## config.mk

```make
export PLATFORM = ihp-sg13g2
export DESIGN_NAME = booth2_mul_pipe_final_adder
export DESIGN_NICKNAME = d
export VERILOG_FILES = /design/src/rtl/booth2_mul_pipe_final_adder.sv
export SDC_FILE = /design/constraint.sdc
export NUM_CORES = 1
export LEC_CHECK = 0
export ABC_AREA = 1
export BUFFER_PORTS_ARGS = -buffer_cell sg13g2_buf_2
export CELL_PAD_IN_SITES_DETAIL_PLACEMENT = 0
export CELL_PAD_IN_SITES_GLOBAL_PLACEMENT = 2
export CORE_ASPECT_RATIO = 1.2
export CORE_MARGIN = 25
export CORE_UTILIZATION = 44
export CTS_BUF_LIST = sg13g2_buf_4
export DETAILED_ROUTE_END_ITERATION = 10
export GPL_ROUTABILITY_DRIVEN = 0
export PLACE_DENSITY_LB_ADDON = 0.1
export SLEW_MARGIN = 10
export SYNTH_ARGS = -nofsm -noshare
export SYNTH_HDL_FRONTEND = slang
export SYNTH_SLANG_ARGS = --single-unit
```

## constraint.sdc

```tcl
create_clock -name clk -period 18.82 [get_ports clk]
set_input_delay 3.764 -clock clk [delete_from_list [all_inputs] [get_ports clk]]
set_output_delay 3.764 -clock clk [all_outputs]
set_load 0.1 [all_outputs]
```

## src/rtl/booth2_mul_pipe_final_adder.sv

```systemverilog
`timescale 1ns/1ps
`default_nettype none
// ============================================================================
// Module   : booth2_mul_pipe_final_adder
// Purpose  : Pipelined carry-propagate adder closing the Booth radix-4
//            multiplier datapath. Adds the redundant sum/carry vectors one
//            SEG_WID segment per stage, with the carry between segments
//            registered. Operands are skewed in and sums deskewed out so
//            each operation leaves as one aligned word. valid/ready on both
//            sides.
// Option   : BOOTH2_MUL_ADDER_OVF_EN adds ovf_o (signed overflow flag).
// Revision : 1.0 - initial release
// ============================================================================

// 4-bit carry-look-ahead adder used as the building block of every segment.
module booth2_mul_pipe_final_adder_cla4 (
    input  logic [3:0] a_i,
    input  logic [3:0] b_i,
    input  logic       c_i,
    output logic [3:0] s_o,
    output logic       c_o
);
    logic [3:0] w_g;
    logic [3:0] w_p;
    logic [4:0] w_c;

    assign w_g    = a_i & b_i;
    assign w_p    = a_i ^ b_i;
    assign w_c[0] = c_i;
    assign w_c[1] = w_g[0] | (w_p[0] & c_i);
    assign w_c[2] = w_g[1] | (w_p[1] & w_g[0]) | (w_p[1] & w_p[0] & c_i);
    assign w_c[3] = w_g[2] | (w_p[2] & w_g[1]) | (w_p[2] & w_p[1] & w_g[0])
                  | (w_p[2] & w_p[1] & w_p[0] & c_i);
    assign w_c[4] = w_g[3] | (w_p[3] & w_g[2]) | (w_p[3] & w_p[2] & w_g[1])
                  | (w_p[3] & w_p[2] & w_p[1] & w_g[0])
                  | (w_p[3] & w_p[2] & w_p[1] & w_p[0] & c_i);
    assign s_o    = w_p ^ w_c[3:0];
    assign c_o    = w_c[4];
endmodule

module booth2_mul_pipe_final_adder #(
    parameter int DATA_WID = 64,
    parameter int SEG_WID  = 16
) (
    input  logic                clk,
    input  logic                rst,
    input  logic                val_i,
    output logic                rdy_o,
    input  logic [DATA_WID-1:0] ai,
    input  logic [DATA_WID-1:0] bi,
    input  logic                cin,
    output logic                val_o,
    input  logic                rdy_i,
    output logic [DATA_WID-1:0] so,
    output logic                cout
`ifdef BOOTH2_MUL_ADDER_OVF_EN
    ,
    output logic                ovf_o
`endif
);
    localparam int STG_NUM = DATA_WID / SEG_WID;
    localparam int NIB_NUM = SEG_WID / 4;

    logic                w_en;
    logic [STG_NUM-1:0]  val_q;
    logic [STG_NUM:0]    w_carry;   // [0] = cin, [k+1] = registered carry of stage k
    logic [DATA_WID-1:0] w_so;
`ifdef BOOTH2_MUL_ADDER_OVF_EN
    logic                w_ovf;
`endif

    // The whole pipe advances together: only a held, unaccepted result stalls it.
    assign val_o    = val_q[STG_NUM-1];
    assign w_en     = ~val_o | rdy_i;
    assign rdy_o    = w_en;
    assign w_carry[0] = cin;

    // Valid shift register; a bubble on an advance enters as 0.
    always_ff @(posedge clk or posedge rst) begin
        if (rst) begin
            val_q <= '0;
        end else if (w_en) begin
            val_q[0] <= val_i;
            for (int i = 1; i < STG_NUM; i++) begin
                val_q[i] <= val_q[i-1];
            end
        end
    end

    for (genvar k = 0; k < STG_NUM; k++) begin : g_stage
        localparam int DSK = STG_NUM - 1 - k;

        logic [SEG_WID-1:0] w_a;
        logic [SEG_WID-1:0] w_b;
        logic [SEG_WID-1:0] sum_d;
        logic [NIB_NUM:0]   w_nc;
        logic [SEG_WID-1:0] sum_q;
        logic               carry_q;

        if (k == 0) begin : g_in0
            assign w_a = ai[SEG_WID-1:0];
            assign w_b = bi[SEG_WID-1:0];
        end else begin : g_skew
            logic [SEG_WID-1:0] a_skew_q [k];
            logic [SEG_WID-1:0] b_skew_q [k];

            // Delay segment k by k stages so it meets the carry from stage k-1.
            always_ff @(posedge clk or posedge rst) begin
                if (rst) begin
                    for (int i = 0; i < k; i++) begin
                        a_skew_q[i] <= '0;
                        b_skew_q[i] <= '0;
                    end
                end else if (w_en) begin
                    a_skew_q[0] <= ai[k*SEG_WID +: SEG_WID];
                    b_skew_q[0] <= bi[k*SEG_WID +: SEG_WID];
                    for (int i = 1; i < k; i++) begin
                        a_skew_q[i] <= a_skew_q[i-1];
                        b_skew_q[i] <= b_skew_q[i-1];
                    end
                end
            end

            assign w_a = a_skew_q[k-1];
            assign w_b = b_skew_q[k-1];
        end

        // Segment adder: nibble CLAs rippling carry from low to high nibble.
        assign w_nc[0] = w_carry[k];
        for (genvar j = 0; j < NIB_NUM; j++) begin : g_nib
            booth2_mul_pipe_final_adder_cla4 u_cla (
                .a_i (w_a[4*j +: 4]),
                .b_i (w_b[4*j +: 4]),
                .c_i (w_nc[j]),
                .s_o (sum_d[4*j +: 4]),
                .c_o (w_nc[j+1])
            );
        end

        // Stage register: segment sum and the carry handed to the next stage.
        always_ff @(posedge clk or posedge rst) begin
            if (rst) begin
                sum_q   <= '0;
                carry_q <= 1'b0;
            end else if (w_en) begin
                sum_q   <= sum_d;
                carry_q <= w_nc[NIB_NUM];
            end
        end

        assign w_carry[k+1] = carry_q;

        if (DSK == 0) begin : g_nodsk
            assign w_so[k*SEG_WID +: SEG_WID] = sum_q;
        end else begin : g_dsk
            logic [SEG_WID-1:0] dsk_q [DSK];

            // Hold early segment sums until the top segment of the same operation is done.
            always_ff @(posedge clk or posedge rst) begin
                if (rst) begin
                    for (int i = 0; i < DSK; i++) begin
                        dsk_q[i] <= '0;
                    end
                end else if (w_en) begin
                    dsk_q[0] <= sum_q;
                    for (int i = 1; i < DSK; i++) begin
                        dsk_q[i] <= dsk_q[i-1];
                    end
                end
            end

            assign w_so[k*SEG_WID +: SEG_WID] = dsk_q[DSK-1];
        end

`ifdef BOOTH2_MUL_ADDER_OVF_EN
        if (k == STG_NUM - 1) begin : g_ovf
            logic ovf_q;

            // Signed overflow: operand MSBs agree but the sum MSB differs.
            always_ff @(posedge clk or posedge rst) begin
                if (rst) begin
                    ovf_q <= 1'b0;
                end else if (w_en) begin
                    ovf_q <= (w_a[SEG_WID-1] == w_b[SEG_WID-1]) &&
                             (sum_d[SEG_WID-1] != w_a[SEG_WID-1]);
                end
            end

            assign w_ovf = ovf_q;
        end
`endif
    end

    assign so   = w_so;
    assign cout = w_carry[STG_NUM];
`ifdef BOOTH2_MUL_ADDER_OVF_EN
    assign ovf_o = w_ovf;
`endif

endmodule
`default_nettype wire

```

==> key figures, run 1 <==
Timing
  – Final TNS setup: 0 ns
  – Fin crit period: 8.10 ns
  – Unrepaired setup endpoints after global routing: false
  – Final Hold Fails: 0
  – Period utilization: 43.0%
  – Max-fanout violation count: 1
  – Hold_ws: 0.291 ns
  – Final worst slack: 10.72 ns
  – Pins Over Slew Limit: 0
  – Slew margin rel.: 89.8%
  – FMAX: 0.123 GHz
  – Worst-Margin Slew: 0.256 ns
  – # setup viols final: 0
  – Clk_skew: 0.0141 ns

Routing
  – Routed Antenna Nets: 0
  – 1st-iter DRT viols: 344
  – Final wirelength: 47.4 mm
  – Drt pass-1 iters: 4
  – Vias/cell: 5.58
  – Mean routed wirelength per cell: 25.3 µm
  – DR DRC count: 0
  – Via count: 10,400

Power
  – Leak: 2170 nW
  – Total power: 2.76 mW
  – Peak VDD IR: 1820 µV
  – Pwr/cell area: 85.6 mW/mm²

Synthesis
  – Cell area after synthesis: 0.0288 mm²
  – Unique masters post-synth: 27
  – Multiplexer area fraction after synthesis: 8.44%
  – XOR/XNOR share of the synthesized area: 4.43%
  – Post-synthesis instance total: 1,509
  – Top cell type by total area after synthesis: dfrbpq_1
  – Mean Syn Cell Area: 19.1 µm²
  – Largest family of logic cells by synthesized area: simple AND/OR/NAND/NOR gates
  – Count of state elements after synthesis: 360
  – Ys Warns: 1
  – Leading post-synthesis cells by cell area: dfrbpq_1 (61%), mux2_1 (8.4%), nand2_1 (5.1%)
  – Post-synthesis simple-gate area fraction: 13.4%
  – Commonest cells in the netlist: dfrbpq_1 (360), nand2_1 (204), nor2_1 (151), a21oi_1 (139), mux2_1 (134)
  – Sequential-to-total area share from yosys stat: 61.2%
  – Post-synthesis compound-gate area fraction: 7.58%
  – Syn_nets: 1,642
  – Post-synth top area share: 61.2%
  – Top_reg_cell synth: dfrbpq_1
  – Cell with the most instances after synthesis: dfrbpq_1

Critical path
  – Slowest stage cell, crit path: buf_2
  – Critical Path AT: 4.33 ns
  – Required time of the critical path: 15.06 ns
  – CP cell instances: buf_2 > nor2b_1 > inv_2 > buf_2
  – Crit Path Category: primary input to output port
  – Worst reg2reg endpoint: g_stage[3].g_skew.b_skew_q[39]
  – R2r startpoint: val_q[3]
  – Type of origin of the critical path: primary input
  – Reg2Reg Depth: 11
  – Cell family with most CP delay: buffers and inverters
  – Reg-to-reg slack, setup: 16.41 ns
  – Most Frequent Cell on Critical Path: buf_2
  – Crit end category: output port
  – CP max stage delay: 0.22 ns
  – Worst path bufs/invs: 3
  – Worst-path maximum fanout: 7

Clock network
  – Hold Buf Count CTS: 0
  – # resized after CTS: 0
  – Root Buffer: buf_4
  – H-tree levels: 4
  – Post-CTS Setup Inserts: 0
  – CTS tree: built
  – Clk buf depth: 3
  – CTS Buf Count: 77
  – Clock latency on the worst-skew pair: 0.43 ns
  – Sink Count: 360
  – Clock transition at path regs: 0.05 ns

Final layout
  – Nets: 1,978
  – Final non-filler cell area: 0.0323 mm²
  – # fillers: 3,679
  – Diodes inserted: 0
  – Final core utilization: 50.2%
  – Layout cell share with drive strength beyond 1: 19.5%
  – Final cell count without fillers: 1,872
  – Syn-to-layout area delta: 12.0%

Place
  – Detailed placer's ending HPWL: 37.2 mm
  – Post-Place Setup Slack: 10.67 ns
  – Placed insts: 1,766
  – Placed inst area: 0.0309 mm²
  – I/O Buffers: 199

Flow run
  – Max Cap Viol: 0

Floorplan
  – Core box area: 0.0642 mm²
  – Die height: 330 µm
  – Die Area: 0.0937 mm²
  – Top Ports: 200
  – Starting Density: 44.8%
  – Tap cells: 0
  – DIE WIDTH: 284 µm
  – # rows: 73

GRT
  – Largest net degree at the start of global routing: 17
  – Vias in the first global route: 11,500
  – Antenna violations before repair: 0
  – GRT Residual Overflow: 0
  – Global-route wire length before repair: 73.9 mm
  – Total GRT Usage: 6.67%

Run status
  – Status: finished, violations left
  – Failing checks: max-fanout violations

Min path
  – Hold WC Path Type: register to register
  – Hold EP: g_stage[3].g_skew.a_skew_q[21]
  – Worst Hold Launch: g_stage[3].g_skew.a_skew_q[37]
  – Hold path cells: 2
[cell type report]
class / instances / area, µm² / share of cell area [%]
clock buffers: 81 / 1180 / 3.64
clock inverters: 25 / 156 / 0.484
inverters: 113 / 619 / 1.92
multi-input cells: 939 / 9740 / 30.2
flip-flops and latches: 360 / 17600 / 54.7
repair buffers: 354 / 2930 / 9.08
[power breakdown]
| part | internal, mW | switching [mW] |
|---|---|---|
| registers | 1.46 | 0.110 |
| logic | 0.308 | 0.543 |
| clock network | 0.163 | 0.180 |
[cell usage in the layout (no fill, tap or decap), drive strengths merged]
cell and n:
inv 138, mux2 134, nand2b 5, a21oi 139
nand4 1, nand3 21, nand2 273, or2 6
nor2b 7, dfrbpq 360, and2 1, xnor2 39
nor3 1, buf 435, nand3b 8, nor2 154
a21o 1, o21ai 99, a22oi 1, xor2 49
[worst register-to-register path, stage by stage (launching register included)]
cell	delay [ns]
dfrbpq_1	0.21
nor2b_1	0.20
buf_1	0.20
buf_1	0.20
buf_1	0.17
buf_1	0.21
buf_1	0.16
buf_1	0.15
buf_1	0.20
buf_1	0.21
buf_1	0.20
mux2_1	0.19
[worst max-delay path by stage]
stage	endpoint	cells past startpoint	slack (ns)	start
2_1_floorplan	cout	1	8.79	rst
3_3_place_gp	rdy_o	4	10.67	rdy_i
3_5_place_dp	rdy_o	4	10.67	rdy_i
4_1_cts	rdy_o	4	10.67	rdy_i
5_1_grt	rdy_o	4	10.64	rdy_i
6_report	rdy_o	4	10.72	rdy_i
[flip-flops by register name, indices dropped and copies added (netlist names)]
name and flops:
so 32, g_stage.w_a 32, g_stage.g_skew.a_skew_q 64, g_stage.w_b 32, g_stage.carry_q 3, cout 1, g_stage.g_skew.b_skew_q 64, val_q 4
g_stage.g_dsk.dsk_q 64, g_stage.sum_q 64
[logic make-up after synthesis]
group           Yosys count
simple gates            477
buf+inv                 210
flops                   360
xor+xnor                 88
mux                     134
compound gates          240
[per-layer routing]
metal | global-route usage (%) | vias up | routed length [µm]
Metal1 | - | 5830 | -
Metal2 | 15.7 | 4580 | 25100
Metal3 | 11.4 | 29 | 22200
Metal4 | 0 | 0 | 137
Metal5 | 0 | - | 0
(Power assumes the default switching activity.)
==> run 2, diff against run 1 <==
CORE_UTILIZATION = 37   (was 44)
clock period = 7.1 ns   (was 18.82 ns; I/O delays follow)
==> run 2 against run 1 <==
Compared with the run above:
- the run still ends with max-fanout violations unresolved
- sequential power grew to 2.7 times the previous value
- first-iteration DRC count grew 6.1%
- global-route usage down 0.58 points
- cell count rose by 0.11%
- sequential cell count did not move
- sequential share of layout area is essentially flat
- cell area about the same
- combinational power increased to 2.7 times the previous value
- total power increased to 2.7 times the previous value
- critical endpoint unchanged
- highest routed layer unchanged
==> key figures, run 2 (synthesized netlist as in run 1, its figures left out) <==
Clock network
  – # resized after CTS: 0 (unchanged)
  – Root Buffer: buf_4
  – Hold Buf Count CTS: 0 (unchanged)
  – H-tree levels: 4 (unchanged)
  – Post-CTS Setup Inserts: 0 (unchanged)
  – Clock latency on the worst-skew pair: 0.45 ns (+0.02 ns)
  – Sink Count: 360 (unchanged)
  – Clock transition at path regs: 0.05 ns (about the same)
  – Clk buf depth: 3 (unchanged)
  – CTS tree: built
  – CTS Buf Count: 80 (+3.9%)

Critical path
  – CP max stage delay: 0.21 ns (about the same)
  – Slowest stage cell, crit path: buf_2
  – Type of origin of the critical path: primary input
  – Worst-path maximum fanout: 7 (unchanged)
  – Required time of the critical path: 5.68 ns (-9.38 ns)
  – Most Frequent Cell on Critical Path: buf_2
  – Crit Path Category: primary input to output port
  – Critical Path AT: 1.91 ns (-2.42 ns)
  – Crit end category: output port
  – CP cell instances: buf_2 > nor2b_1 > inv_2 > buf_2

GRT
  – Vias in the first global route: 11,700 (+2.3%)
  – Antenna violations before repair: 0 (unchanged)
  – Total GRT Usage: 6.09% (-0.58 points)
  – GRT Residual Overflow: 0 (unchanged)
  – Global-route wire length before repair: 77.2 mm (+4.5%)
  – Largest net degree at the start of global routing: 17 (unchanged)

Timing
  – Final TNS setup: 0 ns (unchanged)
  – Unrepaired setup endpoints after global routing: false
  – # setup viols final: 0 (unchanged)
  – Max-fanout violation count: 1 (unchanged)
  – Worst-Margin Slew: 0.257 ns (+0.000964 ns)
  – Hold_ws: 0.285 ns (-0.00639 ns)
  – Fin crit period: 3.33 ns
  – Pins Over Slew Limit: 0 (unchanged)
  – Slew margin rel.: 89.7% (about the same)
  – Clk_skew: 0.0162 ns (+0.00213 ns)
  – FMAX: 0.300 GHz
  – Period utilization: 46.9%
  – Final Hold Fails: 0 (unchanged)

Final layout
  – Syn-to-layout area delta: 12.0% (about the same)
  – Layout cell share with drive strength beyond 1: 19.5% (-0.021 points)
  – Commonest non-fill, non-tap cell in the layout: dfrbpq_1
  – Diodes inserted: 0 (unchanged)
  – Commonest cells after routing, fill and taps aside: dfrbpq_1 (360), nand2_1 (204), buf_2 (199)
  – # fillers: 4,704 (+28%)
  – Register area: 0.0176 mm² (unchanged)
  – Multi-input gate area: 0.00974 mm² (unchanged)
  – Nets: 1,978 (unchanged)
  – Final cell count without fillers: 1,874 (+0.11%)

Floorplan
  – # rows: 80 (+9.6%)
  – Starting Density: 37.5% (-7.3 points)
  – Die Area: 0.108 mm² (+16%)
  – Die height: 356 µm (+7.7%)
  – DIE WIDTH: 305 µm (+7.5%)
  – Top Ports: 200 (unchanged)
  – Tap cells: 0 (unchanged)
  – Core box area: 0.0768 mm² (+20%)

Routing
  – Via count: 10,400 (-0.30%)
  – Final wirelength: 50.0 mm (+5.4%)
  – DR DRC count: 0 (unchanged)
  – Routed length on Metal3: 26.6 mm (+19%)
  – Vias/cell: 5.55 (-0.40%)
  – Drt pass-1 iters: 4 (unchanged)
  – WL Metal4: 32 µm (-77%)
  – 1st-iter DRT viols: 365 (+6.1%)
  – Routed Antenna Nets: 0 (unchanged)
  – Mean routed wirelength per cell: 26.7 µm (+5.3%)
  – Metal2 Wirelength: 23.4 mm (-6.7%)

Place
  – I/O Buffers: 199 (unchanged)
  – Detailed placer's ending HPWL: 39.1 mm (+5.1%)
  – Placed insts: 1,763 (-0.17%)

Run status
  – Failing checks: max-fanout violations
  – Status: finished, violations left

Power
  – Pwr/cell area: 228 mW/mm² (+170%)
  – Leak: 2940 nW (+36%)
  – Peak VDD IR: 3000 µV (+64%)

Min path
  – Hold WC Path Type: register to register

Flow run
  – Max Cap Viol: 0 (unchanged)
-- run 2: cell count changes in the layout (fill, tap and decap cells not counted) --
cell / change
inv_2: +1
buf_1: -3
inv_4: -1
inv_1: +5
-- run 2: power breakdown --
part,switching [mW],internal (mW),total (mW)
clock network,0.492,0.434,0.928
logic,1.46,0.816,2.28
registers,0.295,3.86,4.15
-- run 2: path summary, 6_finish.rpt --
path                                                       end      from  depth (start not counted)  slack [ns]
worst max-delay path                                     rdy_o     rdy_i                          4        3.77
worst min-delay path                                  val_q[3]  val_q[2]                          2        0.28
worst max register to register      g_stage[0].g_dsk.dsk_q[42]  val_q[3]                          9        4.99
worst min register to register                        val_q[3]  val_q[2]                          2        0.28
max in group asynchronous       g_stage[3].g_skew.b_skew_q[43]       rst                          8        4.50
min in group asynchronous        g_stage[1].g_skew.b_skew_q[7]       rst                          2        1.22
-- run 2: worst max-delay path: cells and delay by family --
kind	cells	cell delay (ns)
buf+inv	3	0.39
simple gates	1	0.10
-- run 2: layer usage --
metal   global-route usage [%]  vias to the layer above  share of wire (%)
Metal2                    12.5                     4544                 47
Metal3                    11.9                       13                 53
Metal1                       -                     5851                  -
Metal4                       0                        0              0.064
Metal5                       0                        -                  0
-- run 2: final cells by class --
| type | count | area share (%) |
|---|---|---|
| clock buffers | 81 | 3.64 |
| clock inverters | 30 | 0.551 |
| inverters | 113 | 1.92 |
| multi-input cells | 939 | 30.2 |
| flip-flops and latches | 360 | 54.7 |
| repair buffers | 351 | 9.02 |
-- run 2: through the flow --
stage | worst slack (ns) | cell area, µm² | util [%] | total power [mW]
floorplan | 2.42 | 28800 | - | 6.02
global placement | 3.74 | 30900 | 40.3 | 6.49
finish | 3.77 | 32300 | 42.0 | 7.36
detailed placement | 3.73 | 30900 | 40.3 | 6.52
CTS | 3.73 | 32300 | 42.0 | 7.44
global route | 3.66 | 32300 | 42.0 | 7.78
==> run 3, diff against run 2 <==
clock period = 2.91 ns   (was 7.1 ns; I/O delays follow)
==> run 3 against run 2 <==
Compared with the run above:
- the flow still finishes with violations (max-fanout violations)
- largest cell class unchanged
- setup slack worse by 3.0 ns
- register-to-register slack got worse by 4.2 ns
- critical path type is now register to output port
- sequential power up 140%
- critical path depth is 1 lower
- global-route usage grew 0.070 points
- highest routed layer unchanged
- clock power increased by 140%
- wire length is 0.60% higher
- combinational power grew 140%
- cell area up 0.29%
- sequential cell count stayed put
- total power up 140%
- clock-buffer cell count did not move
==> key figures, run 3 (synthesized netlist as in run 1, its figures left out) <==
Clock network
  – H-tree levels: 4 (unchanged)
  – Post-CTS Setup Inserts: 0 (unchanged)
  – Root Buffer: buf_4
  – CTS Buf Count: 81 (+1.3%)
  – Sink Count: 360 (unchanged)
  – CTS tree: built
  – Hold Buf Count CTS: 0 (unchanged)
  – # resized after CTS: 0 (unchanged)
  – Clk buf depth: 3 (unchanged)
  – Clock transition at path regs: 0.05 ns (about the same)
  – Clock latency on the worst-skew pair: 0.46 ns (about the same)

Floorplan
  – Starting Density: 37.5% (unchanged)
  – Tap cells: 0 (unchanged)
  – Die Area: 0.108 mm² (unchanged)
  – Top Ports: 200 (unchanged)
  – # rows: 80 (unchanged)
  – Core box area: 0.0768 mm² (unchanged)
  – DIE WIDTH: 305 µm (unchanged)
  – Die height: 356 µm (unchanged)

GRT
  – Global-route wire length before repair: 77.9 mm (+0.91%)
  – Largest net degree at the start of global routing: 17 (unchanged)
  – GRT Residual Overflow: 0 (unchanged)
  – Antenna violations before repair: 0 (unchanged)
  – Total GRT Usage: 6.16% (+0.070 points)
  – Vias in the first global route: 11,700 (-0.49%)

Timing
  – Final TNS setup: 0 ns (unchanged)
  – Period utilization: 72.6%
  – Clk_skew: 0.0190 ns (+0.00279 ns)
  – Final Hold Fails: 0 (unchanged)
  – FMAX: 0.473 GHz
  – Pins Over Slew Limit: 0 (unchanged)
  – Worst-Margin Slew: 0.349 ns (+0.0924 ns)
  – Slew margin rel.: 86.1% (-3.7 points)
  – # setup viols final: 0 (unchanged)
  – Max-fanout violation count: 1 (unchanged)
  – Unrepaired setup endpoints after global routing: false
  – Fin crit period: 2.11 ns

Critical path
  – Crit end category: output port
  – Crit path from: val_q[3]
  – R2r startpoint: g_stage[1].g_skew.b_skew_q[0]
  – Worst path bufs/invs: 2 (-1)
  – CP max stage delay: 0.34 ns (+0.13 ns)
  – CP cell instances: nor2b_1 > inv_2 > buf_2
  – Critical Path AT: 1.53 ns (-0.38 ns)
  – Required time of the critical path: 2.33 ns (-3.35 ns)
  – Type of origin of the critical path: register
  – Worst-path maximum fanout: 8 (+1)
  – Slowest stage cell, crit path: nor2b_1
  – Crit Path Category: register to output port
  – Cell family with most CP delay: buffers and inverters

Routing
  – DR DRC count: 0 (unchanged)
  – 1st-iter DRT viols: 329 (-9.9%)
  – Metal2 Wirelength: 24.0 mm (+2.7%)
  – Routed length on Metal3: 26.2 mm (-1.5%)
  – Mean routed wirelength per cell: 26.7 µm (about the same)
  – Via count: 10,500 (+0.61%)
  – Routed Antenna Nets: 0 (unchanged)
  – Highest metal used: Metal4
  – Final wirelength: 50.3 mm (+0.60%)
  – Vias/cell: 5.56 (about the same)
  – WL Metal4: 75 µm (+130%)
  – Drt pass-1 iters: 4 (unchanged)

Min path
  – Hold WC Path Type: register to register
  – Worst Hold Launch: g_stage[3].g_skew.a_skew_q[27]

Final layout
  – Commonest non-fill, non-tap cell in the layout: dfrbpq_1
  – Syn-to-layout area delta: 12.3%
  – Register area: 0.0176 mm² (unchanged)
  – Layout cell share with drive strength beyond 1: 19.3% (-0.16 points)
  – Diodes inserted: 0 (unchanged)
  – # fillers: 4,703 (-0.021%)
  – Nets: 1,987 (+0.46%)
  – Multi-input gate area: 0.00974 mm² (unchanged)
  – Commonest cells after routing, fill and taps aside: dfrbpq_1 (360), nand2_1 (204), buf_2 (200)

Power
  – Leak: 2940 nW (-0.17%)
  – Pwr/cell area: 555 mW/mm² (+140%)
  – Total power: 17.9 mW (+140%)
  – Peak VDD IR: 8930 µV (+200%)

Run status
  – Failing checks: max-fanout violations
  – Status: finished, violations left

Place
  – Detailed placer's ending HPWL: 39.2 mm (+0.14%)
  – I/O Buffers: 199 (unchanged)

Flow run
  – Max Cap Viol: 0 (unchanged)
run 3: metrics by stage:
stage / std cells / worst slack [ns] / instance area [µm²] / util (%) / hold WS (ns)
floorplan: 1509 / 0.560 / 28800 / - / 0.266
global placement: 1771 / 0.464 / 31000 / 40.4 / 0.277
detailed placement: 1771 / 0.447 / 31000 / 40.4 / 0.282
CTS: 1884 / 0.623 / 32400 / 42.1 / 0.247
global route: 1884 / 0.532 / 32400 / 42.1 / 0.205
finish: 1884 / 0.796 / 32400 / 42.1 / 0.290
run 3: per-layer routing:
layer   up-vias  GRT usage (%)
Metal5        -              0
Metal4        0              0
Metal3       23           11.6
Metal2     4569           13.1
Metal1     5879              -
run 3: power by group:
part / internal (mW) / switching [mW] / total, mW
Clock: 1.06 / 1.20 / 2.26
Combinational: 1.99 / 3.56 / 5.56
Sequential: 9.41 / 0.711 / 10.1
run 3: layout make-up:
| class | instances | share of cell area [%] |
|---|---|---|
| Multi-Input combinational cell | 939 | 30.1 |
| Sequential cell | 360 | 54.5 |
| Inverter | 113 | 1.93 |
| Clock buffer | 81 | 3.63 |
| Clock inverter | 32 | 0.589 |
| Timing Repair Buffer | 359 | 9.22 |
run 3: tightest hold or removal path, delay by kind of cell (launching register included):
kind | cells | cell delay [ns]
AOI/OAI and AO/OA | 1 | 0.04
DFF | 1 | 0.18
and+or+nand+nor | 1 | 0.04
run 3: final timing paths:
path	to	slack, ns	cells past startpoint
max	rdy_o	0.80	3
min	g_stage[3].g_skew.a_skew_q[27]	0.29	2
max reg2reg	g_stage[1].carry_q	0.84	29
min reg2reg	g_stage[3].g_skew.a_skew_q[27]	0.29	2
max in group asynchronous	g_stage[1].g_dsk.dsk_q[27]	1.72	5
min in group asynchronous	g_stage[2].w_b[14]	0.58	3
